Note: the PDK is modified. The flow below ran on ASAP7 with modified .lib files, in which the cells' delays, pin capacitances and power were randomly rescaled. The results are therefore not those of the original ASAP7. The other PDK files (.lef, .gds, wire RC) are unchanged.

$ cat src/rtl/regfile_write_arbiter_if.sv
// Write-port bundle between the two requesters and the register-file
// write arbiter. The requester side drives req/addr/data and sees the
// grants plus the registered write bus. The arbiter side is the reverse.
interface regfile_write_arbiter_if #(
  parameter int DATA_WIDTH = 32,
  parameter int ADDR_WIDTH = 5
);
  logic                  req_a;
  logic [ADDR_WIDTH-1:0] addr_a;
  logic [DATA_WIDTH-1:0] data_a;
  logic                  grant_a;
  logic                  req_b;
  logic [ADDR_WIDTH-1:0] addr_b;
  logic [DATA_WIDTH-1:0] data_b;
  logic                  grant_b;
  logic                  busy;
  logic                  wr_en;
  logic [ADDR_WIDTH-1:0] wr_addr;
  logic [DATA_WIDTH-1:0] wr_data;

  modport master (
    output req_a, addr_a, data_a, req_b, addr_b, data_b,
    input  grant_a, grant_b, busy, wr_en, wr_addr, wr_data
  );

  modport slave (
    input  req_a, addr_a, data_a, req_b, addr_b, data_b,
    output grant_a, grant_b, busy, wr_en, wr_addr, wr_data
  );
endinterface

$ cat src/rtl/regfile_write_arbiter.sv
// Single write port sequencer for the register file. After reset it
// clears every entry with zero, then shares the port between requesters
// A and B using round-robin arbitration. Writes aimed at the top address
// (the hardwired zero register) are consumed but never issued.
module regfile_write_arbiter #(
  parameter int DATA_WIDTH = 32,
  parameter int ADDR_WIDTH = 5
) (
  input  logic                     clk,
  input  logic                     reset_n,
  regfile_write_arbiter_if.slave   bus
);

  typedef enum logic {
    S_CLEAR = 1'b0,
    S_RUN   = 1'b1
  } state_t;

  state_t                r_state;
  logic [ADDR_WIDTH-1:0] r_clr_cnt;
  logic                  r_prio;     // 0 = A favoured, 1 = B favoured
  logic                  r_busy;
  logic                  r_wr_en;
  logic [ADDR_WIDTH-1:0] r_wr_addr;
  logic [DATA_WIDTH-1:0] r_wr_data;

  state_t                w_state_nxt;
  logic [ADDR_WIDTH-1:0] w_clr_cnt_nxt;
  logic                  w_prio_nxt;
  logic                  w_busy_nxt;
  logic                  w_wr_en_nxt;
  logic [ADDR_WIDTH-1:0] w_wr_addr_nxt;
  logic [DATA_WIDTH-1:0] w_wr_data_nxt;
  logic                  w_run;
  logic                  w_grant_a;
  logic                  w_grant_b;

  // Same-cycle grants; forced low while the clear sequence owns the port.
  always_comb begin
    w_run     = (r_state == S_RUN);
    w_grant_a = w_run && bus.req_a && (!bus.req_b || !r_prio);
    w_grant_b = w_run && bus.req_b && (!bus.req_a ||  r_prio);
  end

  // Next-state and next-output decode for the clear walk and the transfer path.
  always_comb begin
    w_state_nxt   = r_state;
    w_clr_cnt_nxt = r_clr_cnt;
    w_prio_nxt    = r_prio;
    w_busy_nxt    = r_busy;
    w_wr_en_nxt   = 1'b0;
    w_wr_addr_nxt = r_wr_addr;
    w_wr_data_nxt = r_wr_data;
    unique case (r_state)
      S_CLEAR: begin
        w_wr_en_nxt   = 1'b1;
        w_wr_addr_nxt = r_clr_cnt;
        w_wr_data_nxt = '0;
        w_clr_cnt_nxt = r_clr_cnt + ADDR_WIDTH'(1);
        if (r_clr_cnt == '1) begin
          w_state_nxt = S_RUN;
          w_busy_nxt  = 1'b0;
        end
      end
      S_RUN: begin
        if (w_grant_a) begin
          w_wr_en_nxt   = (bus.addr_a != '1);
          w_wr_addr_nxt = bus.addr_a;
          w_wr_data_nxt = bus.data_a;
          w_prio_nxt    = 1'b1;
        end else if (w_grant_b) begin
          w_wr_en_nxt   = (bus.addr_b != '1);
          w_wr_addr_nxt = bus.addr_b;
          w_wr_data_nxt = bus.data_b;
          w_prio_nxt    = 1'b0;
        end
      end
      default: w_state_nxt = S_CLEAR;
    endcase
  end

  // State and registered write bus; reset drops any in-flight write at once.
  always_ff @(posedge clk or negedge reset_n) begin
    if (!reset_n) begin
      r_state   <= S_CLEAR;
      r_clr_cnt <= '0;
      r_prio    <= 1'b0;
      r_busy    <= 1'b1;
      r_wr_en   <= 1'b0;
      r_wr_addr <= '0;
      r_wr_data <= '0;
    end else begin
      r_state   <= w_state_nxt;
      r_clr_cnt <= w_clr_cnt_nxt;
      r_prio    <= w_prio_nxt;
      r_busy    <= w_busy_nxt;
      r_wr_en   <= w_wr_en_nxt;
      r_wr_addr <= w_wr_addr_nxt;
      r_wr_data <= w_wr_data_nxt;
    end
  end

  assign bus.grant_a = w_grant_a;
  assign bus.grant_b = w_grant_b;
  assign bus.busy    = r_busy;
  assign bus.wr_en   = r_wr_en;
  assign bus.wr_addr = r_wr_addr;
  assign bus.wr_data = r_wr_data;

endmodule

$ cat src/flat_wrapper.sv
// flat-port wrapper written by rule: the top's interface ports become plain ports
module regfile_write_arbiter_flat 
#(
  parameter int DATA_WIDTH = 32,
  parameter int ADDR_WIDTH = 5
)
  (clk, reset_n, bus_req_a, bus_addr_a, bus_data_a, bus_req_b, bus_addr_b, bus_data_b, bus_grant_a, bus_grant_b, bus_busy, bus_wr_en, bus_wr_addr, bus_wr_data);
  regfile_write_arbiter_if #(.DATA_WIDTH(DATA_WIDTH), .ADDR_WIDTH(ADDR_WIDTH)) bus_i ();
  input  logic clk;
  input  logic reset_n;
  input wire logic [$bits(bus_i.req_a)-1:0] bus_req_a;
  input wire logic [$bits(bus_i.addr_a)-1:0] bus_addr_a;
  input wire logic [$bits(bus_i.data_a)-1:0] bus_data_a;
  input wire logic [$bits(bus_i.req_b)-1:0] bus_req_b;
  input wire logic [$bits(bus_i.addr_b)-1:0] bus_addr_b;
  input wire logic [$bits(bus_i.data_b)-1:0] bus_data_b;
  output wire logic [$bits(bus_i.grant_a)-1:0] bus_grant_a;
  output wire logic [$bits(bus_i.grant_b)-1:0] bus_grant_b;
  output wire logic [$bits(bus_i.busy)-1:0] bus_busy;
  output wire logic [$bits(bus_i.wr_en)-1:0] bus_wr_en;
  output wire logic [$bits(bus_i.wr_addr)-1:0] bus_wr_addr;
  output wire logic [$bits(bus_i.wr_data)-1:0] bus_wr_data;
  assign bus_i.req_a = bus_req_a;
  assign bus_i.addr_a = bus_addr_a;
  assign bus_i.data_a = bus_data_a;
  assign bus_i.req_b = bus_req_b;
  assign bus_i.addr_b = bus_addr_b;
  assign bus_i.data_b = bus_data_b;
  assign bus_grant_a = bus_i.grant_a;
  assign bus_grant_b = bus_i.grant_b;
  assign bus_busy = bus_i.busy;
  assign bus_wr_en = bus_i.wr_en;
  assign bus_wr_addr = bus_i.wr_addr;
  assign bus_wr_data = bus_i.wr_data;
  regfile_write_arbiter #(.DATA_WIDTH(DATA_WIDTH), .ADDR_WIDTH(ADDR_WIDTH)) u_core (.clk(clk), .reset_n(reset_n), .bus(bus_i));
endmodule
$ cat config.mk
export PLATFORM = asap7
export DESIGN_NAME = regfile_write_arbiter_flat
export DESIGN_NICKNAME = d
export VERILOG_FILES = /design/src/rtl/regfile_write_arbiter_if.sv /design/src/rtl/regfile_write_arbiter.sv /design/src/flat_wrapper.sv
export SDC_FILE = /design/constraint.sdc
export NUM_CORES = 1
export LEC_CHECK = 0
export BC_NLDM_LIB_FILES = /design/modified/asap7sc7p5t_AO_RVT_FF_nldm_211120.lib /design/modified/asap7sc7p5t_INVBUF_RVT_FF_nldm_220122.lib /design/modified/asap7sc7p5t_OA_RVT_FF_nldm_211120.lib /design/modified/asap7sc7p5t_SIMPLE_RVT_FF_nldm_211120.lib /design/modified/asap7sc7p5t_SEQ_RVT_FF_nldm_220123.lib
export BUFFER_PORTS_ARGS = -buffer_cell BUFx2_ASAP7_75t_R
export CAP_MARGIN = 10
export CORE_ASPECT_RATIO = 0.6
export CORE_UTILIZATION = 50
export CORNER = BC
export DETAILED_ROUTE_END_ITERATION = 7
export GPL_ROUTABILITY_DRIVEN = 0
export GPL_TIMING_DRIVEN = 0
export PLACE_DENSITY_LB_ADDON = 0.05
export SETUP_SLACK_MARGIN = 20.0
export SYNTH_ARGS = -nofsm -noshare
export SYNTH_HDL_FRONTEND = slang
export SYNTH_SLANG_ARGS = --single-unit
$ cat constraint.sdc
# times in ps, capacitances in fF
create_clock -name clk -period 125 [get_ports clk]
set_input_delay 6.25 -clock clk [delete_from_list [all_inputs] [get_ports clk]]
set_output_delay 6.25 -clock clk [all_outputs]
set_load 10 [all_outputs]
$ cat asap7_excerpts/config.mk
# Excerpt of asap7/config.mk
# The design's config.mk overrides what is set with ?=.
export DONT_USE_CELLS          = *x1p*_ASAP7* *xp*_ASAP7*
export DONT_USE_CELLS          += SDF* ICG*
export PLACE_DENSITY ?= 0.60
export MIN_ROUTING_LAYER       ?= M2
export MIN_CLK_ROUTING_LAYER   ?= M4
export MAX_ROUTING_LAYER       ?= M7
$ cat asap7_excerpts/tech.lef
# Excerpt of asap7/lef/asap7_tech_1x_201209.lef
LAYER M1
  TYPE ROUTING ;
  DIRECTION VERTICAL ;
  PITCH 0.036 ;
  WIDTH 0.018 ;
END M1
LAYER M2
  TYPE ROUTING ;
  DIRECTION HORIZONTAL ;
  WIDTH 0.018 ;
  PITCH 0.045 0.036 ;
END M2
LAYER M3
  TYPE ROUTING ;
  DIRECTION VERTICAL ;
  PITCH 0.036 ;
  WIDTH 0.018 ;
END M3
LAYER M4
  TYPE ROUTING ;
  DIRECTION HORIZONTAL ;
  PITCH 0.048 ;
  WIDTH 0.024 ;
END M4
LAYER M5
  TYPE ROUTING ;
  DIRECTION VERTICAL ;
  PITCH 0.048 ;
  WIDTH 0.024 ;
END M5
LAYER M6
  TYPE ROUTING ;
  DIRECTION HORIZONTAL ;
  PITCH 0.064 ;
  WIDTH 0.032 ;
END M6
LAYER M7
  TYPE ROUTING ;
  DIRECTION VERTICAL ;
  PITCH 0.064 ;
  WIDTH 0.032 ;
  TYPE ROUTING ;
  DIRECTION VERTICAL ;
END M7
# Excerpt of asap7/lef/asap7sc7p5t_28_R_1x_220121a.lef
SITE asap7sc7p5t
  CLASS CORE ;
  SIZE 0.054 BY 0.270 ;
END asap7sc7p5t
$ cat asap7_excerpts/setRC.tcl
# Excerpt of asap7/setRC.tcl
# kohm/um and fF/um, for estimates until the routed wires are extracted.
set_layer_rc -layer M2 -resistance 4.62311E-02 -capacitance 1.84542E-01
set_layer_rc -layer M3 -resistance 3.63251E-02 -capacitance 1.53955E-01
set_layer_rc -layer M4 -resistance 2.03083E-02 -capacitance 1.89434E-01
set_layer_rc -layer M5 -resistance 1.93005E-02 -capacitance 1.71593E-01
set_layer_rc -layer M6 -resistance 1.18619E-02 -capacitance 1.76146E-01
set_layer_rc -layer M7 -resistance 1.25311E-02 -capacitance 1.47030E-01
set_wire_rc -signal -resistance 3.23151E-02 -capacitance 1.73323E-01
set_wire_rc -clock -resistance 5.13971E-02 -capacitance 1.44549E-01
$ cat asap7_excerpts/modified/cells.lib
/* Modified .lib (not the original ASAP7 values) */
/* An excerpt, not the whole library; the values are the modified ones that the flow read. Cells:
   for some kinds of gate, the type with the most instances after synthesis (run 1). It also covers
   part of the worst setup path after layout (run 1). Some of that path's arcs have their delay
   table, with only the index points near the path's slews and loads. Further tables are examples,
   with their first few index points only. All files have the units and conditions of the first.
   Other cells, attributes and tables are omitted. */
/* /design/modified/asap7sc7p5t_AO_RVT_FF_nldm_211120.lib (modified) */
library (asap7sc7p5t_AO_RVT_FF_nldm_211120) {
  delay_model : table_lookup;
  capacitive_load_unit (1,ff);
  leakage_power_unit : "1pW";
  time_unit : "1ps";
  voltage_unit : "1V";
  input_threshold_pct_fall : 50;
  input_threshold_pct_rise : 50;
  nom_voltage : 0.77;
  output_threshold_pct_fall : 50;
  output_threshold_pct_rise : 50;
  slew_lower_threshold_pct_fall : 10;
  slew_lower_threshold_pct_rise : 10;
  slew_upper_threshold_pct_fall : 90;
  slew_upper_threshold_pct_rise : 90;
  lu_table_template (delay_template_7x7_x1) {
    variable_1 : input_net_transition;
    variable_2 : total_output_net_capacitance;
  }
  power_lut_template (power_template_7x7_x1) {
    variable_1 : input_transition_time;
    variable_2 : total_output_net_capacitance;
  }
  cell (AOI211x1_ASAP7_75t_R) {
    area : 0.17496;
    leakage_power () {
      value : 30.6326;
    }
    pin (Y) {
      direction : output;
      function : "(!A1 * !B * !C) + (!A2 * !B * !C)";
      timing () {
        related_pin : "A2";
        timing_sense : negative_unate;
        timing_type : combinational;
        cell_rise (delay_template_7x7_x1) {
          index_1 ("5, 10, 20");
          index_2 ("0.72, 1.44");
          values ( \
            "8.3117, 10.7977", \
            "9.14338, 11.6548", \
            "10.3142, 13.0757" \
          );
        }
      }
      internal_power () {
        related_pin : "C";
        when : "(!A1 * !A2 * !B)";
        rise_power (power_template_7x7_x1) {
          index_1 ("5, 10, 20");
          index_2 ("0.72, 1.44");
          values ( \
            "0.294264, 0.299394", \
            "0.2877, 0.291184", \
            "0.286382, 0.287924" \
          );
        }
      }
    }
    pin (A1) {
      direction : input;
      capacitance : 0.79672;
      rise_capacitance : 0.789177;
      fall_capacitance : 0.79672;
    }
    pin (A2) {
      direction : input;
      capacitance : 0.86739;
      rise_capacitance : 0.853633;
      fall_capacitance : 0.86739;
    }
    pin (B) {
      direction : input;
      capacitance : 0.848314;
      rise_capacitance : 0.834123;
      fall_capacitance : 0.848314;
    }
    pin (C) {
      direction : input;
      capacitance : 0.921922;
      rise_capacitance : 0.921922;
      fall_capacitance : 0.920486;
    }
  }
}
/* /design/modified/asap7sc7p5t_INVBUF_RVT_FF_nldm_220122.lib (modified) */
library (asap7sc7p5t_INVBUF_RVT_FF_nldm_211120) {
  lu_table_template (delay_template_7x7_x1) {
    variable_1 : input_net_transition;
    variable_2 : total_output_net_capacitance;
  }
  cell (BUFx12f_ASAP7_75t_R) {
    area : 0.26244;
    pin (Y) {
      direction : output;
      function : "A";
      timing () {
        related_pin : "A";
        timing_sense : positive_unate;
        timing_type : combinational;
        cell_fall (delay_template_7x7_x1) {
          index_1 ("5, 10");
          index_2 ("5.76, 11.52");
          values ( \
            "10.9043, 12.459", \
            "12.3308, 13.8867" \
          );
        }
      }
    }
    pin (A) {
      direction : input;
      capacitance : 2.00335;
      rise_capacitance : 2.00335;
      fall_capacitance : 1.99962;
    }
  }
  cell (BUFx2_ASAP7_75t_R) {
    area : 0.0729;
    leakage_power () {
      value : 45.2289;
    }
    pin (Y) {
      direction : output;
      function : "A";
    }
    pin (A) {
      direction : input;
      capacitance : 0.444322;
      rise_capacitance : 0.444322;
      fall_capacitance : 0.444064;
    }
  }
  cell (INVx1_ASAP7_75t_R) {
    area : 0.04374;
    leakage_power () {
      value : 30.0069;
    }
    pin (Y) {
      direction : output;
      function : "!A";
    }
    pin (A) {
      direction : input;
      capacitance : 0.587996;
      rise_capacitance : 0.587963;
      fall_capacitance : 0.587996;
    }
  }
  cell (INVx4_ASAP7_75t_R) {
    area : 0.08748;
    pin (Y) {
      direction : output;
      function : "!A";
      timing () {
        related_pin : "A";
        timing_sense : negative_unate;
        timing_type : combinational;
        cell_fall (delay_template_7x7_x1) {
          index_1 ("5, 10");
          index_2 ("2.88, 5.76, 11.52");
          values ( \
            "4.93462, 6.81537, 10.4427", \
            "6.12709, 8.45707, 12.1936" \
          );
        }
      }
    }
    pin (A) {
      direction : input;
      capacitance : 2.23024;
      rise_capacitance : 2.23024;
      fall_capacitance : 2.22706;
    }
  }
}
/* /design/modified/asap7sc7p5t_OA_RVT_FF_nldm_211120.lib (modified) */
library (asap7sc7p5t_OA_RVT_FF_nldm_211120) {
  lu_table_template (delay_template_7x7_x1) {
    variable_1 : input_net_transition;
    variable_2 : total_output_net_capacitance;
  }
  power_lut_template (power_template_7x7_x1) {
    variable_1 : input_transition_time;
    variable_2 : total_output_net_capacitance;
  }
  cell (OAI22x1_ASAP7_75t_R) {
    area : 0.1458;
    leakage_power () {
      value : 102.066;
    }
    pin (Y) {
      direction : output;
      function : "(!A1 * !A2) + (!B1 * !B2)";
      timing () {
        related_pin : "A1";
        timing_sense : negative_unate;
        timing_type : combinational;
        cell_rise (delay_template_7x7_x1) {
          index_1 ("5, 10");
          index_2 ("0.72, 1.44");
          values ( \
            "5.78346, 7.32883", \
            "6.63754, 8.17838" \
          );
        }
      }
      internal_power () {
        related_pin : "B2";
        when : "(!A1 * A2 * !B1)";
        rise_power (power_template_7x7_x1) {
          index_1 ("5, 10, 20");
          index_2 ("0.72, 1.44, 2.88");
          values ( \
            "0.499051, 0.500376, 0.503556", \
            "0.490499, 0.490908, 0.496494", \
            "0.488956, 0.489948, 0.487727" \
          );
        }
      }
    }
    pin (A1) {
      direction : input;
      capacitance : 1.13776;
      rise_capacitance : 1.12223;
      fall_capacitance : 1.13776;
    }
    pin (A2) {
      direction : input;
      capacitance : 1.26843;
      rise_capacitance : 1.26843;
      fall_capacitance : 1.26752;
    }
    pin (B1) {
      direction : input;
      capacitance : 1.04917;
      rise_capacitance : 1.04786;
      fall_capacitance : 1.04917;
    }
    pin (B2) {
      direction : input;
      capacitance : 1.1868;
      rise_capacitance : 1.1868;
      fall_capacitance : 1.17117;
    }
  }
}
/* /design/modified/asap7sc7p5t_SIMPLE_RVT_FF_nldm_211120.lib (modified) */
library (asap7sc7p5t_SIMPLE_RVT_FF_nldm_250407) {
  lu_table_template (delay_template_7x7) {
    variable_1 : input_net_transition;
    variable_2 : total_output_net_capacitance;
  }
  cell (AND3x1_ASAP7_75t_R) {
    area : 0.08748;
    cell_leakage_power : 50.941;
    leakage_power () {
      value : 50.941;
    }
    pin (Y) {
      direction : output;
      function : "(A * B * C)";
    }
    pin (A) {
      direction : input;
      capacitance : 0.574923;
      rise_capacitance : 0.574131;
      fall_capacitance : 0.574923;
    }
    pin (B) {
      direction : input;
      capacitance : 0.538953;
      rise_capacitance : 0.538953;
      fall_capacitance : 0.529123;
    }
    pin (C) {
      direction : input;
      capacitance : 0.567967;
      rise_capacitance : 0.567967;
      fall_capacitance : 0.557461;
    }
  }
  cell (AND3x4_ASAP7_75t_R) {
    area : 0.20412;
    pin (Y) {
      direction : output;
      function : "(A * B * C)";
      timing () {
        related_pin : "A";
        timing_sense : positive_unate;
        timing_type : combinational;
        cell_fall (delay_template_7x7) {
          index_1 ("5, 10");
          index_2 ("2.88, 5.76");
          values ( \
            "11.7363, 13.4417", \
            "12.8822, 14.5747" \
          );
        }
      }
    }
    pin (A) {
      direction : input;
      capacitance : 0.955029;
      rise_capacitance : 0.953242;
      fall_capacitance : 0.955029;
    }
    pin (B) {
      direction : input;
      capacitance : 0.915825;
      rise_capacitance : 0.915825;
      fall_capacitance : 0.887418;
    }
    pin (C) {
      direction : input;
      capacitance : 0.947047;
      rise_capacitance : 0.947047;
      fall_capacitance : 0.917664;
    }
  }
  cell (NAND2x1_ASAP7_75t_R) {
    area : 0.08748;
    cell_leakage_power : 48.9253;
    leakage_power () {
      value : 48.9253;
    }
    pin (Y) {
      direction : output;
      function : "(!A) + (!B)";
      timing () {
        related_pin : "A";
        timing_sense : negative_unate;
        timing_type : combinational;
        cell_rise (delay_template_7x7) {
          index_1 ("5, 10, 20");
          index_2 ("0.72, 1.44, 2.88");
          values ( \
            "5.73866, 7.22033, 10.1005", \
            "6.95155, 8.44207, 11.3418", \
            "9.09778, 10.8713, 13.8854" \
          );
        }
      }
    }
    pin (A) {
      direction : input;
      capacitance : 0.949502;
      rise_capacitance : 0.949502;
      fall_capacitance : 0.919873;
    }
    pin (B) {
      direction : input;
      capacitance : 0.950884;
      rise_capacitance : 0.949467;
      fall_capacitance : 0.950884;
    }
  }
  cell (OR3x1_ASAP7_75t_R) {
    area : 0.08748;
    cell_leakage_power : 46.5963;
    leakage_power () {
      value : 46.5963;
    }
    pin (Y) {
      direction : output;
      function : "(A) + (B) + (C)";
      timing () {
        related_pin : "A";
        timing_sense : positive_unate;
        timing_type : combinational;
        cell_rise (delay_template_7x7) {
          index_1 ("5, 10");
          index_2 ("0.72, 1.44, 2.88");
          values ( \
            "8.58756, 10.3768, 13.7306", \
            "9.79729, 11.5888, 14.949" \
          );
        }
      }
    }
    pin (A) {
      direction : input;
      capacitance : 0.588326;
      rise_capacitance : 0.588326;
      fall_capacitance : 0.58722;
    }
    pin (B) {
      direction : input;
      capacitance : 0.551868;
      rise_capacitance : 0.541314;
      fall_capacitance : 0.551868;
    }
    pin (C) {
      direction : input;
      capacitance : 0.581641;
      rise_capacitance : 0.569847;
      fall_capacitance : 0.581641;
    }
  }
  cell (TIEHIx1_ASAP7_75t_R) {
    area : 0.04374;
    cell_leakage_power : 0.691877;
    leakage_power () {
      value : 0.691877;
    }
    pin (H) {
      direction : output;
      function : "1";
    }
  }
  cell (XOR2x2_ASAP7_75t_R) {
    area : 0.16038;
    cell_leakage_power : 113.558;
    leakage_power () {
      value : 113.558;
    }
    pin (Y) {
      direction : output;
      function : "(A * !B) + (!A * B)";
      timing () {
        related_pin : "A";
        timing_sense : non_unate;
        timing_type : combinational;
        cell_rise (delay_template_7x7) {
          index_1 ("5, 10");
          index_2 ("1.44, 2.88, 5.76");
          values ( \
            "17.6032, 19.5733, 22.927", \
            "18.7214, 20.6946, 24.0476" \
          );
        }
      }
    }
    pin (A) {
      direction : input;
      capacitance : 0.726953;
      rise_capacitance : 0.670665;
      fall_capacitance : 0.726953;
    }
    pin (B) {
      direction : input;
      capacitance : 0.78967;
      rise_capacitance : 0.78967;
      fall_capacitance : 0.784896;
    }
  }
}
/* /design/modified/asap7sc7p5t_SEQ_RVT_FF_nldm_220123.lib (modified) */
library (asap7sc7p5t_SEQ_RVT_FF_nldm_220123) {
  lu_table_template (delay_template_7x7) {
    variable_1 : input_net_transition;
    variable_2 : total_output_net_capacitance;
  }
  power_lut_template (passive_power_template_7x1) {
    variable_1 : input_transition_time;
  }
  cell (DFFASRHQNx1_ASAP7_75t_R) {
    area : 0.37908;
    leakage_power () {
      value : 116.309;
    }
    pin (QN) {
      direction : output;
      function : "IQN";
      timing () {
        related_pin : "CLK";
        timing_sense : non_unate;
        timing_type : rising_edge;
        cell_rise (delay_template_7x7) {
          index_1 ("10, 20");
          index_2 ("0.72, 1.44, 2.88");
          values ( \
            "29.2288, 31.9208, 36.3534", \
            "31.2868, 33.979, 38.4112" \
          );
        }
      }
    }
    pin (CLK) {
      direction : input;
      capacitance : 0.422648;
      rise_capacitance : 0.422648;
      fall_capacitance : 0.422485;
      internal_power () {
        when : "(!D * !RESETN * !SETN * !QN)";
        rise_power (passive_power_template_7x1) {
          index_1 ("5, 10");
          values ( \
            "0.28767, 0.283508" \
          );
        }
      }
    }
    pin (D) {
      direction : input;
      capacitance : 0.52368;
      rise_capacitance : 0.52368;
      fall_capacitance : 0.521229;
    }
    pin (RESETN) {
      direction : input;
      capacitance : 0.674444;
      rise_capacitance : 0.674444;
      fall_capacitance : 0.672255;
    }
    pin (SETN) {
      direction : input;
      capacitance : 0.978146;
      rise_capacitance : 0.976172;
      fall_capacitance : 0.978146;
    }
    ff (IQN,IQNN) {
      clear : "!SETN";
      clocked_on : "CLK";
      next_state : "!D";
      preset : "!RESETN";
    }
  }
}
# results with the modified .lib
* Word level (Yosys, flattened, before mapping)
Index checks and enable logic that the tools add are counted.
** Word-level totals
- Register bits after elaboration :: 46
- Bits of input ports :: 78
- Output and inout bits :: 41
- Logic and storage cells :: 38
** Operators by class
- Add/subtract/negate cells :: 1
- Equal/unequal tests :: 4
- Mux-type cells :: 13
- Bitwise operators :: 1
- Reduce and logical (&&, ||, !) cells :: 12
** Operators with widths (count)
- 32-bit two-way mux :: 2
- 32-bit one-hot mux with 2 select lines :: 1
- 5-bit two-way mux :: 2
- 5-bit inequality test, second input constant :: 2
- 5-bit one-hot mux with 2 select lines :: 1
- 1-bit two-way mux :: 6
- 5-bit by 1-bit adder with 5-bit output, second input constant :: 1
- 5-bit equality test, second input constant :: 1
- 1-bit logical AND :: 4
- 2-bit AND reduction :: 2
- 1-bit logical NOT :: 3
- 3-bit inequality test, second input constant :: 1
- 1-bit logical OR :: 2
- 1-bit one-hot mux with 2 select lines :: 1
- 2-bit nonzero test :: 1
- 1-bit NOT :: 1

* Logic depth before layout (Yosys ltp)
Gate-level depths: netlist (run 1).
- Depth after elaboration :: 6
- Gate-level depth with buffers :: 7
- Gate-level depth less buffers :: 4

* Least setup slack after synthesis (run 1)
OpenSTA, ideal clock, no wires.
- Path kind :: flip-flop to flip-flop
- Start point :: register u_core.r_state
- End point :: register u_core.r_clr_cnt[2]
- Setup time :: 11.0 ps
- Arrival time :: 105.2 ps
- Required time :: 114.0 ps
- Path slack :: 8.8 ps
- Stages on the path, launching flop included :: 6
- Buffers on the path :: 2
- Clock period less this slack :: 116.2 ps
- Cells stage by stage :: DFFASRHQNx1 -> BUFx3 -> INVx2 -> BUFx2 -> OR3x1 -> XOR2x2
** RTL lines
- start, declared :: RTL line regfile_write_arbiter.sv:19 : state_t r_state;
- start signal, assigned :: RTL line regfile_write_arbiter.sv:93 : r_state <= w_state_nxt;
- end signal, assigned :: RTL line regfile_write_arbiter.sv:94 : r_clr_cnt <= w_clr_cnt_nxt;
- end, declared :: RTL line regfile_write_arbiter.sv:20 : logic [ADDR_WIDTH-1:0] r_clr_cnt;

* Final worst setup path (run 1)
- Start point :: register u_core.r_state
- End point :: register u_core.r_wr_data[20], in the netlist u_core.bus.wr_data[20]
** On the way
- Cells in the longest elaborated chain, start to end :: 4
- Elaborated cells between the ends (all ways) :: 8
- Those cells by class :: eq/ne: 1; mux: 2; bitwise: 1; reduce/logical: 4
** RTL lines
- 1-bit logical AND (2 in series) :: RTL line regfile_write_arbiter.sv:41 : w_grant_a = w_run && bus.req_a && (!bus.req_b || !r_prio);
- 32-bit two-way mux :: RTL line regfile_write_arbiter.sv:66 : if (w_grant_a) begin
- 32-bit one-hot mux with 2 select lines :: RTL line regfile_write_arbiter.sv:54 : unique case (r_state)
- end signal, assigned :: RTL line regfile_write_arbiter.sv:99 : r_wr_data <= w_wr_data_nxt;
- end, declared :: RTL line regfile_write_arbiter.sv:25 : logic [DATA_WIDTH-1:0] r_wr_data;
Several ways; a longest one is shown, not always the timed one.
A chain may end at the register's enable or synchronous reset.

* Use of the excerpt's cells after synthesis (run 1)
** Instances and area
- DFFASRHQNx1 :: count 46, area of all instances 17.438 µm²
- INVx1 :: count 40, area of all instances 1.750 µm²
- OAI22x1 :: count 33, area of all instances 4.811 µm²
- AOI211x1 :: count 32, area of all instances 5.599 µm²
- BUFx2 :: count 7, area of all instances 0.510 µm²
- BUFx12f :: count 5, area of all instances 1.312 µm²
- NAND2x1 :: count 5, area of all instances 0.437 µm²
- XOR2x2 :: count 3, area of all instances 0.481 µm²
- AND3x1 :: count 3, area of all instances 0.262 µm²
- OR3x1 :: count 3, area of all instances 0.262 µm²
- TIEHIx1 :: count 1, area of all instances 0.044 µm²
- types not in the excerpt (18) :: count 45, area of all instances 5.001 µm²
- total :: count 223, area of all instances 37.908 µm²

* Worst setup path after layout (run 1), arc by arc
Loads are pin plus wire capacitance. Wire resistance can move a delay away from a plain table lookup.
** Launch
- Path kind :: flip-flop to flip-flop
- Launch clock arrival :: 37.0 ps
** Arcs
- DFFASRHQNx1 :: timing arc CLK to QN, edge in and out rise to rise, input wire delay 0.0 ps, input transition 17.6 ps, fanout 1, output load 1.32 fF, arc delay 33.0 ps, output arrival 70.0 ps
- BUFx6f :: timing arc A to Y, edge in and out rise to rise, input wire delay 0.1 ps, input transition 13.3 ps, fanout 2, output load 3.63 fF, arc delay 12.3 ps, output arrival 82.4 ps
- INVx4 :: timing arc A to Y, edge in and out rise to fall, input wire delay 0.5 ps, input transition 6.7 ps, fanout 2, output load 2.69 fF, arc delay 5.0 ps, output arrival 87.9 ps
- BUFx3 :: timing arc A to Y, edge in and out fall to fall, input wire delay 0.4 ps, input transition 6.1 ps, fanout 2, output load 2.84 fF, arc delay 12.4 ps, output arrival 100.7 ps
- AND3x4 :: timing arc A to Y, edge in and out fall to fall, input wire delay 0.3 ps, input transition 7.4 ps, fanout 2, output load 3.02 fF, arc delay 12.2 ps, output arrival 113.3 ps
- BUFx12f :: timing arc A to Y, edge in and out fall to fall, input wire delay 0.4 ps, input transition 6.5 ps, fanout 4, output load 7.00 fF, arc delay 11.3 ps, output arrival 125.0 ps
- BUFx12f :: timing arc A to Y, edge in and out fall to fall, input wire delay 1.0 ps, input transition 7.4 ps, fanout 5, output load 11.02 fF, arc delay 12.6 ps, output arrival 138.6 ps
- BUFx12f :: timing arc A to Y, edge in and out fall to fall, input wire delay 1.3 ps, input transition 9.4 ps, fanout 5, output load 5.30 fF, arc delay 11.8 ps, output arrival 151.7 ps
- AOI211x1 :: timing arc A2 to Y, edge in and out fall to rise, input wire delay 0.9 ps, input transition 6.3 ps, fanout 1, output load 1.08 fF, arc delay 9.7 ps, output arrival 162.3 ps
** End of the path
- Arrival time :: 162.5 ps
- Required time :: 150.8 ps
- Path slack :: -11.6 ps

# results with the modified .lib
==> reports/qor.yml, run 1 <==
setup_tns_ps: -311.2
netlist.area_leader.share_pct: 46.00
finalWorstPathRequiredPeriod_ps: 136.6
power_frac_seq_pct: 27.7
yosys-top-cells-area: "DFFASRHQNx1 (46%), AOI211x1 (15%), OAI22x1 (13%)"
final_nets: 660
skew_ps: 2.865
p_per_area_nw_per_um2: 25350
dieArea_sq_um: 115.8
ant_nets: 0
numCtsBuffers: 5
place_area_sq_um: 50.04
wire_per_inst_microns: 2.707
stdcell_area_sq_um: 70.20
syn_area_per_cell_sq_um: 0.1700
die_x_microns: 13.24
io_pins: 119
wirelength_microns: 1708
fin_hold_ws_ps: -0.5883
irDropWorstVdd_mv: 11.61
slew_violations: 0
switchingPower_uw: 701.3
synth_area_leader_cell: "DFFASRHQNx1"
cp-end-kind: "flip-flop"
synthCells: 223
pre_cts_slack_ps: 7.658
synth_ff_type: "DFFASRHQNx1"
finalWorstSetupSlack_ps: -11.65
drc: 0
ys_warn_count: 1
vias_per_cell: 7.317
worstPathRequired_ps: 151
crit_type: "reg -> reg"
ys_ff_latch: 46
yosysMostFrequentCell: "DFFASRHQNx1"
grt_pass1_wl_microns: 1799
ctsLongestPathBuffers: 2
hold_path.class: "in -> async"
violations: "negative hold slack, negative setup slack"
grt_pass1_vias: 3550
relSlewSlack_pct: 59.61
fp.dieH_microns: 8.744
gr-total-overflow: 0
port_buffers: 116
antenna_cells: 0
worstMarginPinSlew_ps: 129.2
clockRootBuffer: "BUFx4"
period_share_pct: 109.3
drt_iter0_markers: 74
start_util_pct: 52.34
ys_types: 29
setup_viol: 37
cts_sinks: 46
vias: 4617
synth_commonest_cells: "DFFASRHQNx1 (46), INVx1 (40), OAI22x1 (33)"
p_leak_uw: 0.02276
seq_area_frac_synth_pct: 46.00
p_int_uw: 1079
htree_levels: 2
switching_share_pct: 39.40
path_clk_slew_ps: 18
core-area_sq_um: 72.43
grtUsageTotal_pct: 12.16
post-route-util_pct: 96.92
rsz0062_at_grt: "yes"
rows: 24
cts_tree: "built"
hpwlAfterDp_microns: 677.2
max_freq_mhz: 7318
pwr-share-clk_pct: 21.4
pwr-share-comb_pct: 50.8
layout-drive-gt1-share_pct: 62.95
maxCapViolCount: 0
status: "finished with violations"
crit_arrival_ps: 162
area_delta_synth_final_pct: 85.19
syn_area_sq_um: 37.91
dr.pass1.iters: 6
cp-start-kind: "flip-flop"
hold_viol: 1
power_uw: 1780
cp_max_fo: 5
clock_latency_ps: 38
grt_max_degree: 47
async_flop_share_pct: 100.0
-- per-stage QoR --
| stage | hold WS (ps) | cells |
|---|---|---|
| after CTS | -17.78 | 564 |
| final | -0.5883 | 631 |
| after global placement | 19.54 | 432 |
| after floorplan | -13.35 | 268 |
| after detailed placement | 19.78 | 432 |
| after global routing | 0.9950 | 631 |
-- placed cells by master (no fill, tap or decap), drive strengths merged --
cell type,n
OAI22,33
AND3,3
XOR2,3
AOI22,3
OR5,1
NAND2,7
AO21,5
AND5,2
TIEHI,46
OA21,6
OAI21,3
AO32,1
BUF,336
DFFASRHQN,46
AND2,2
OR4,1
OR2,1
OR3,3
XNOR2,1
OA22,1
OA211,4
AOI211,32
INV,43
-- critical path, cell delays in order (launching register included) --
cell	delay, ps
DFFASRHQNx1	33
BUFx6f	12
INVx4	5
BUFx3	12
AND3x4	12
BUFx12f	11
BUFx12f	13
BUFx12f	12
AOI211x1	10
-- final cells by class --
class	count	area [sq um]
Sequential cell	46	17.44
Tie cell	46	2.012
Clock buffer	7	1.064
Buffer	22	3.543
Inverter	42	2.027
Tap cell	48	1.400
Fill cell	106	2.231
Timing Repair Buffer	307	26.90
Clock inverter	1	0.05832
Multi-Input combinational cell	112	15.76
-- path summary, 6_finish.rpt --
| path | start | endpoint | slack (ps) | cells past startpoint |
|---|---|---|---|---|
| worst max-delay path | u_core.r_state | u_core.bus.wr_data[20] | -12 | 8 |
| worst min-delay path | reset_n | u_core.bus.wr_en | -0.6 | 2 |
| worst max register to register | u_core.r_state | u_core.bus.wr_data[20] | -12 | 8 |
| worst min register to register | u_core.bus.wr_data[22] | u_core.bus.wr_data[22] | 35 | 1 |
| max in group asynchronous | reset_n | u_core.bus.busy | 80 | 2 |
| min in group clk | bus_addr_a[2] | u_core.bus.wr_en | 1 | 4 |
-- power by group through the flow --
| stage | Sequential, uW | Clock (uW) | Combinational [uW] |
|---|---|---|---|
| floorplan | 494 | 0 | 442 |
| global placement | 498 | 0 | 592 |
| detailed placement | 499 | 0 | 596 |
| CTS | 488 | 371 | 729 |
| global route | 494 | 391 | 920 |
| finish | 493 | 382 | 905 |
-- per-layer routing --
layer	GRT usage [%]	wire length (microns)	vias up
M7	0	0	-
M6	0	0	0
M5	4.459	139	0
M4	4.218	268	139
M3	23.01	822	660
M2	27.97	477	2363
M1	-	-	1455
-- what timing repair did --
action | CTS | global route
endpoints found under the setup margin | 77 | 84
pin swaps | 10 | 10
gates cloned | 6 | 0
endpoints found under the hold margin | 60 | 20
hold buffers | 101 | 38
resized for setup | 86 | 65
setup buffers | 17 | 29
-- cell families after synthesis --
logic type,Yosys count,synth area share (%)
xor gates and xnor gates,4,1.692
buffers and inverters,64,12.77
DFF,46,46.00
AOI/OAI and AO/OA,88,34.23
other,1,0.1154
and+or+nand+nor,20,5.192
-- sequential cells by signal, summed over array words and instances, names as in the netlist --
name                flops
u_core.bus.busy         1
u_core.bus.wr_addr      5
u_core.bus.wr_data     32
u_core.bus.wr_en        1
u_core.r_clr_cnt        5
u_core.r_prio           1
u_core.r_state          1
Power figures use the tool's default switching activity.
==> run 2, diff against run 1 <==
Settings changed: CORE_ASPECT_RATIO 0.6 to 1.4.
# results with the modified .lib
==> run 2 against run 1 <==
Against the previous run: core utilization fell by 1.3 points; first-iteration DRC count is 24% higher; maximum frequency grew 3.2%; combinational power decreased by 3.0%; worst hold slack improved by 1.6 ps; sequential power decreased by 1%; the flow finishes with violations (negative setup slack); clock power is 42% lower; non-clock buffer count decreased by 3; setup slack better by 4.2 ps.
==> reports/qor.yml, run 2 (synthesized netlist as in run 1, its figures left out) <==
status: "finished with violations"
violations: "negative setup slack"
drt_iter0_markers: 92
place_area_sq_um: 50.80
finalWorstSetupSlack_ps: -7.415
cp_max_fo: 3
grt_max_degree: 47
hold_path.class: "in -> async"
critPathBufInv: 4
finalWorstPathRequiredPeriod_ps: 132.4
htree_levels: 2
ctsLongestPathBuffers: 2
dieArea_sq_um: 115.1
irDropWorstVdd_mv: 6.827
hpwlAfterDp_microns: 655.3
antenna_cells: 0
rows: 37
crit_family: "buffers and inverters"
setup_viol: 17
drc: 0
place_inst: 458
layout.cells.non_filler: 653
worstMarginPinSlew_ps: 134.2
gr-total-overflow: 0
fp.dieH_microns: 12.30
largest_reg_flops: 32
cts_sinks: 46
slowest_stage: "DFFASRHQNx1"
path_cells: "BUFx6f -> INVx4 -> BUFx6f -> AND3x1 -> BUFx6f"
vias_per_cell: 6.499
final_common_cell: "BUFx2"
wire_per_inst_microns: 2.345
rsz0062_at_grt: "yes"
wirelength_microns: 1531
skew_ps: 4.195
crit_arrival_ps: 126
vias: 4244
io_pins: 119
area_delta_synth_final_pct: 83.69
cp-end-kind: "primary output"
hold_viol: 0
stdcell_area_sq_um: 69.63
slew_violations: 0
cts_tree: "built"
die_x_microns: 9.358
relSlewSlack_pct: 58.07
reg2reg_from: "u_core.r_state"
path_clk_slew_ps: 24
n_fill_cell: 142
ant_nets: 0
p_per_area_nw_per_um2: 22780
core-area_sq_um: 72.83
cpMostUsedCell: "BUFx6f"
p_leak_uw: 0.02205
final_cell_mix: "BUFx2 (223), BUFx3 (57), DFFASRHQNx1 (46), TIEHIx1 (46), INVx1 (39)"
startpoint: "u_core.r_state"
final_nets: 657
clock_latency_ps: 35
maxCapViolCount: 0
max_freq_mhz: 7552
crit_type: "reg -> out"
grt_pass1_vias: 3600
start_util_pct: 52.05
clockRootBuffer: "BUFx2"
worst_path_largest_cell_delay_ps: 35
cp-start-kind: "flip-flop"
period_share_pct: 105.9
grtUsageTotal_pct: 11.90
grt_pass1_wl_microns: 1719
port_buffers: 116
dr.pass1.iters: 4
numCtsBuffers: 5
worstPathRequired_ps: 119
layout-drive-gt1-share_pct: 61.83
run 2: cell types whose count changed in the layout (fill, tap and decap cells not counted):
| cell | delta |
|---|---|
| BUFx3 | +11 |
| BUFx6f | -14 |
| BUFx24 | -1 |
| BUFx4 | -5 |
| INVx1 | +5 |
| INVx2 | -6 |
| BUFx2 | +7 |
| BUFx4f | -4 |
| BUFx12f | +3 |
run 2: per-stage QoR:
| stage | power, uW | setup WS [ps] | TNS [ps] | hold slack (ps) | util (%) |
|---|---|---|---|---|---|
| floorplan | 936.6 | 13.25 | 0 | -13.35 | - |
| global placement | 1089 | 8.692 | 0 | 19.29 | 69.75 |
| detailed placement | 1094 | 8.754 | 0 | 19.75 | 69.75 |
| CTS | 1414 | -3.027 | -3.481 | -15.99 | 84.80 |
| global route | 1620 | -11.08 | -97.95 | 2.757 | 95.62 |
| finish | 1587 | -7.415 | -51.14 | 1.061 | 95.62 |
run 2: path summary, 6_finish.rpt:
path                                          end  cells past startpoint  slack (ps)
setup / recovery                      bus_grant_b                      5          -7
max in group asynchronous         u_core.bus.busy                      2          76
hold / removal             u_core.bus.wr_data[14]                      2           1
hold reg to reg            u_core.bus.wr_data[31]                      1          34
min in group clk           u_core.bus.wr_data[30]                      5           4
setup reg to reg            u_core.bus.wr_addr[2]                      8          -7
run 2: final cells by class:
type	count	area (sq um)	share of cell area, %
buffer	22	3.689	5.297
tap	74	2.158	3.099
multi-input combinational	112	15.76	22.63
sequential	46	17.44	25.04
timing repair buffer	304	26.11	37.50
tie	46	2.012	2.889
clock buffer	7	0.5103	0.7328
inverter	42	1.954	2.806
run 2: what timing repair did:
item                                    4_1_cts  5_1_grt
hold endpoints to repair                     50       20
setup buffers                                 9       33
endpoints found under the setup margin       77       84
resized for setup                            69       57
gates cloned                                  4        3
pin swaps                                     1       29
hold buffers                                101       38
run 2: power by group:
part	total (uW)	internal [uW]	switching (uW)
sequential	487	451	36.2
clock	221	68.8	152
combinational	878	401	477
run 2: per-layer routing:
layer | wire length (microns) | GRT usage, % | vias to the layer above
M2 | 440 | 22.01 | 2196
M3 | 800 | 26.74 | 510
M5 | 86 | 4.783 | 0
M1 | - | - | 1448
M6 | 0 | 0 | 0
M7 | 0 | 0 | -
M4 | 204 | 4.348 | 90
==> run 3, diff against run 2 <==
Settings changed: REMOVE_ABC_BUFFERS set to 1.
# results with the modified .lib
==> run 3 against run 2 <==
Against the previous run: the flow still finishes with violations (negative setup slack); count of clock-buffer cells in the layout is 1 lower; clock power is 12% higher; register-to-register slack worse by 2 ps; sequential power is 1% higher; largest cell class unchanged.
==> reports/qor.yml, run 3 (synthesized netlist as in run 1, its figures left out) <==
largest_reg_flops: 32
finalWorstSetupSlack_ps: -9.406
r2r_slack_ps: -9
reg2reg_from: "u_core.r_state"
drt_iter0_markers: 64
port_buffers: 118
grt_max_degree: 47
crit_arrival_ps: 159
r2r_end: "u_core.r_clr_cnt[2]"
period_share_pct: 107.5
path_clk_slew_ps: 29
hpwlAfterDp_microns: 611.6
grtUsageTotal_pct: 11.90
cts_tree: "built"
grt_pass1_wl_microns: 1732
rsz0062_at_grt: "yes"
htree_levels: 2
setup_viol: 20
cp-start-kind: "flip-flop"
cp_max_fo: 6
antenna_cells: 0
relSlewSlack_pct: 59.83
r2r_cells: 6
path_cells: "BUFx16f -> INVx11 -> BUFx6f -> BUFx12f -> OR3x1 -> XOR2x2"
n_fill_cell: 168
crit_path_end: "u_core.r_clr_cnt[2]"
p_per_area_nw_per_um2: 23420
final_cell_mix: "BUFx2 (219), BUFx3 (51), DFFASRHQNx1 (46), TIEHIx1 (46), BUFx6f (43)"
vias_per_cell: 6.621
slowest_stage: "DFFASRHQNx1"
cts_sinks: 46
max_freq_mhz: 7440
worstMarginPinSlew_ps: 128.5
cp-end-kind: "flip-flop"
vias: 4284
ctsLongestPathBuffers: 2
rows: 37
fp.dieH_microns: 12.30
irDropWorstVdd_mv: 7.696
dr.pass1.iters: 4
clock_latency_ps: 35
die_x_microns: 9.358
area_delta_synth_final_pct: 81.38
ant_nets: 0
power_uw: 1611
skew_ps: 4.004
wirelength_microns: 1594
final_common_cell: "BUFx2"
clockRootBuffer: "BUFx2"
grt_pass1_vias: 3539
core-area_sq_um: 72.83
numCtsBuffers: 5
pre_cts_slack_ps: -143.0
gr-total-overflow: 0
final_nets: 650
start_util_pct: 52.05
status: "finished with violations"
slew_violations: 0
dieArea_sq_um: 115.1
finalWorstPathRequiredPeriod_ps: 134.4
violations: "negative setup slack"
io_pins: 119
wire_per_inst_microns: 2.464
hold_viol: 0
maxCapViolCount: 0
worstPathRequired_ps: 149
layout-drive-gt1-share_pct: 62.30
startpoint: "u_core.r_state"
crit_type: "reg -> reg"
worst_path_largest_cell_delay_ps: 39
fin_hold_ws_ps: 2.389
hold_path.class: "in -> reg"
drc: 0
p_leak_uw: 0.02229
run 3: worst min path at each step:
stage | startpoint | to | slack (ps) | cells after the start
4_1_cts | bus_data_b[13] | u_core.bus.wr_data[13] | -16 | 3
5_1_grt | bus_addr_a[2] | u_core.bus.wr_en | 2 | 4
6_report | bus_data_b[31] | u_core.bus.wr_data[31] | 2 | 5
2_1_floorplan | reset_n | u_core.bus.busy | -13 | 0
3_3_place_gp | bus_data_a[25] | u_core.bus.wr_data[25] | 21 | 3
3_5_place_dp | bus_data_a[6] | u_core.bus.wr_data[6] | 21 | 3
run 3: critical path: cells and delay by family, from the launching register on:
family | cells | cell delay [ps]
and+or+nand+nor | 1 | 20
buffers and inverters | 4 | 43
xor gates and xnor gates | 1 | 19
DFF | 1 | 39
run 3: layer usage:
layer	track usage (%)	wire length, microns	share of wire (%)	vias up
M4	3.671	225	14	86
M6	0	0	0	0
M1	-	-	-	1440
M7	0	0	0	-
M3	26.55	848	53	509
M5	4.157	92	5.8	0
M2	23.42	428	27	2249
run 3: cell type report:
class,count,area (sq um),share of cell area [%]
clock inverter,2,0.1604,0.2332
timing repair buffer,316,28.36,41.24
multi-input combinational,115,16.05,23.35
tap,74,2.158,3.138
inverter,42,2.143,3.117
sequential,46,17.44,25.36
clock buffer,6,0.4374,0.6361
tie,46,2.012,2.926
run 3: metrics by stage:
step | setup TNS (ps) | utilization (%) | instance area [sq um] | instances
after detailed placement | -5579 | 66.39 | 48.35 | 440
after global placement | -7816 | 65.51 | 47.71 | 438
after floorplan | -5610 | - | 36.95 | 246
after global routing | -106.0 | 94.41 | 68.76 | 647
final | -61.17 | 94.41 | 68.76 | 647
after CTS | -17.51 | 83.68 | 60.94 | 580
run 3: timing repair:
item | 4_1_cts | 5_1_grt
hold endpoints to repair | 63 | 18
setup buffers | 28 | 31
hold buffers | 102 | 34
resized for setup | 62 | 73
endpoints found under the setup margin | 86 | 82
pin swaps | 10 | 10
gates cloned | 2 | 2
run 3: where the power goes:
part           total [uW]  switching, uW  internal [uW]
clock                 247            174           73.2
sequential            494           42.7            451
combinational         870            472            397
total                1610            689            921
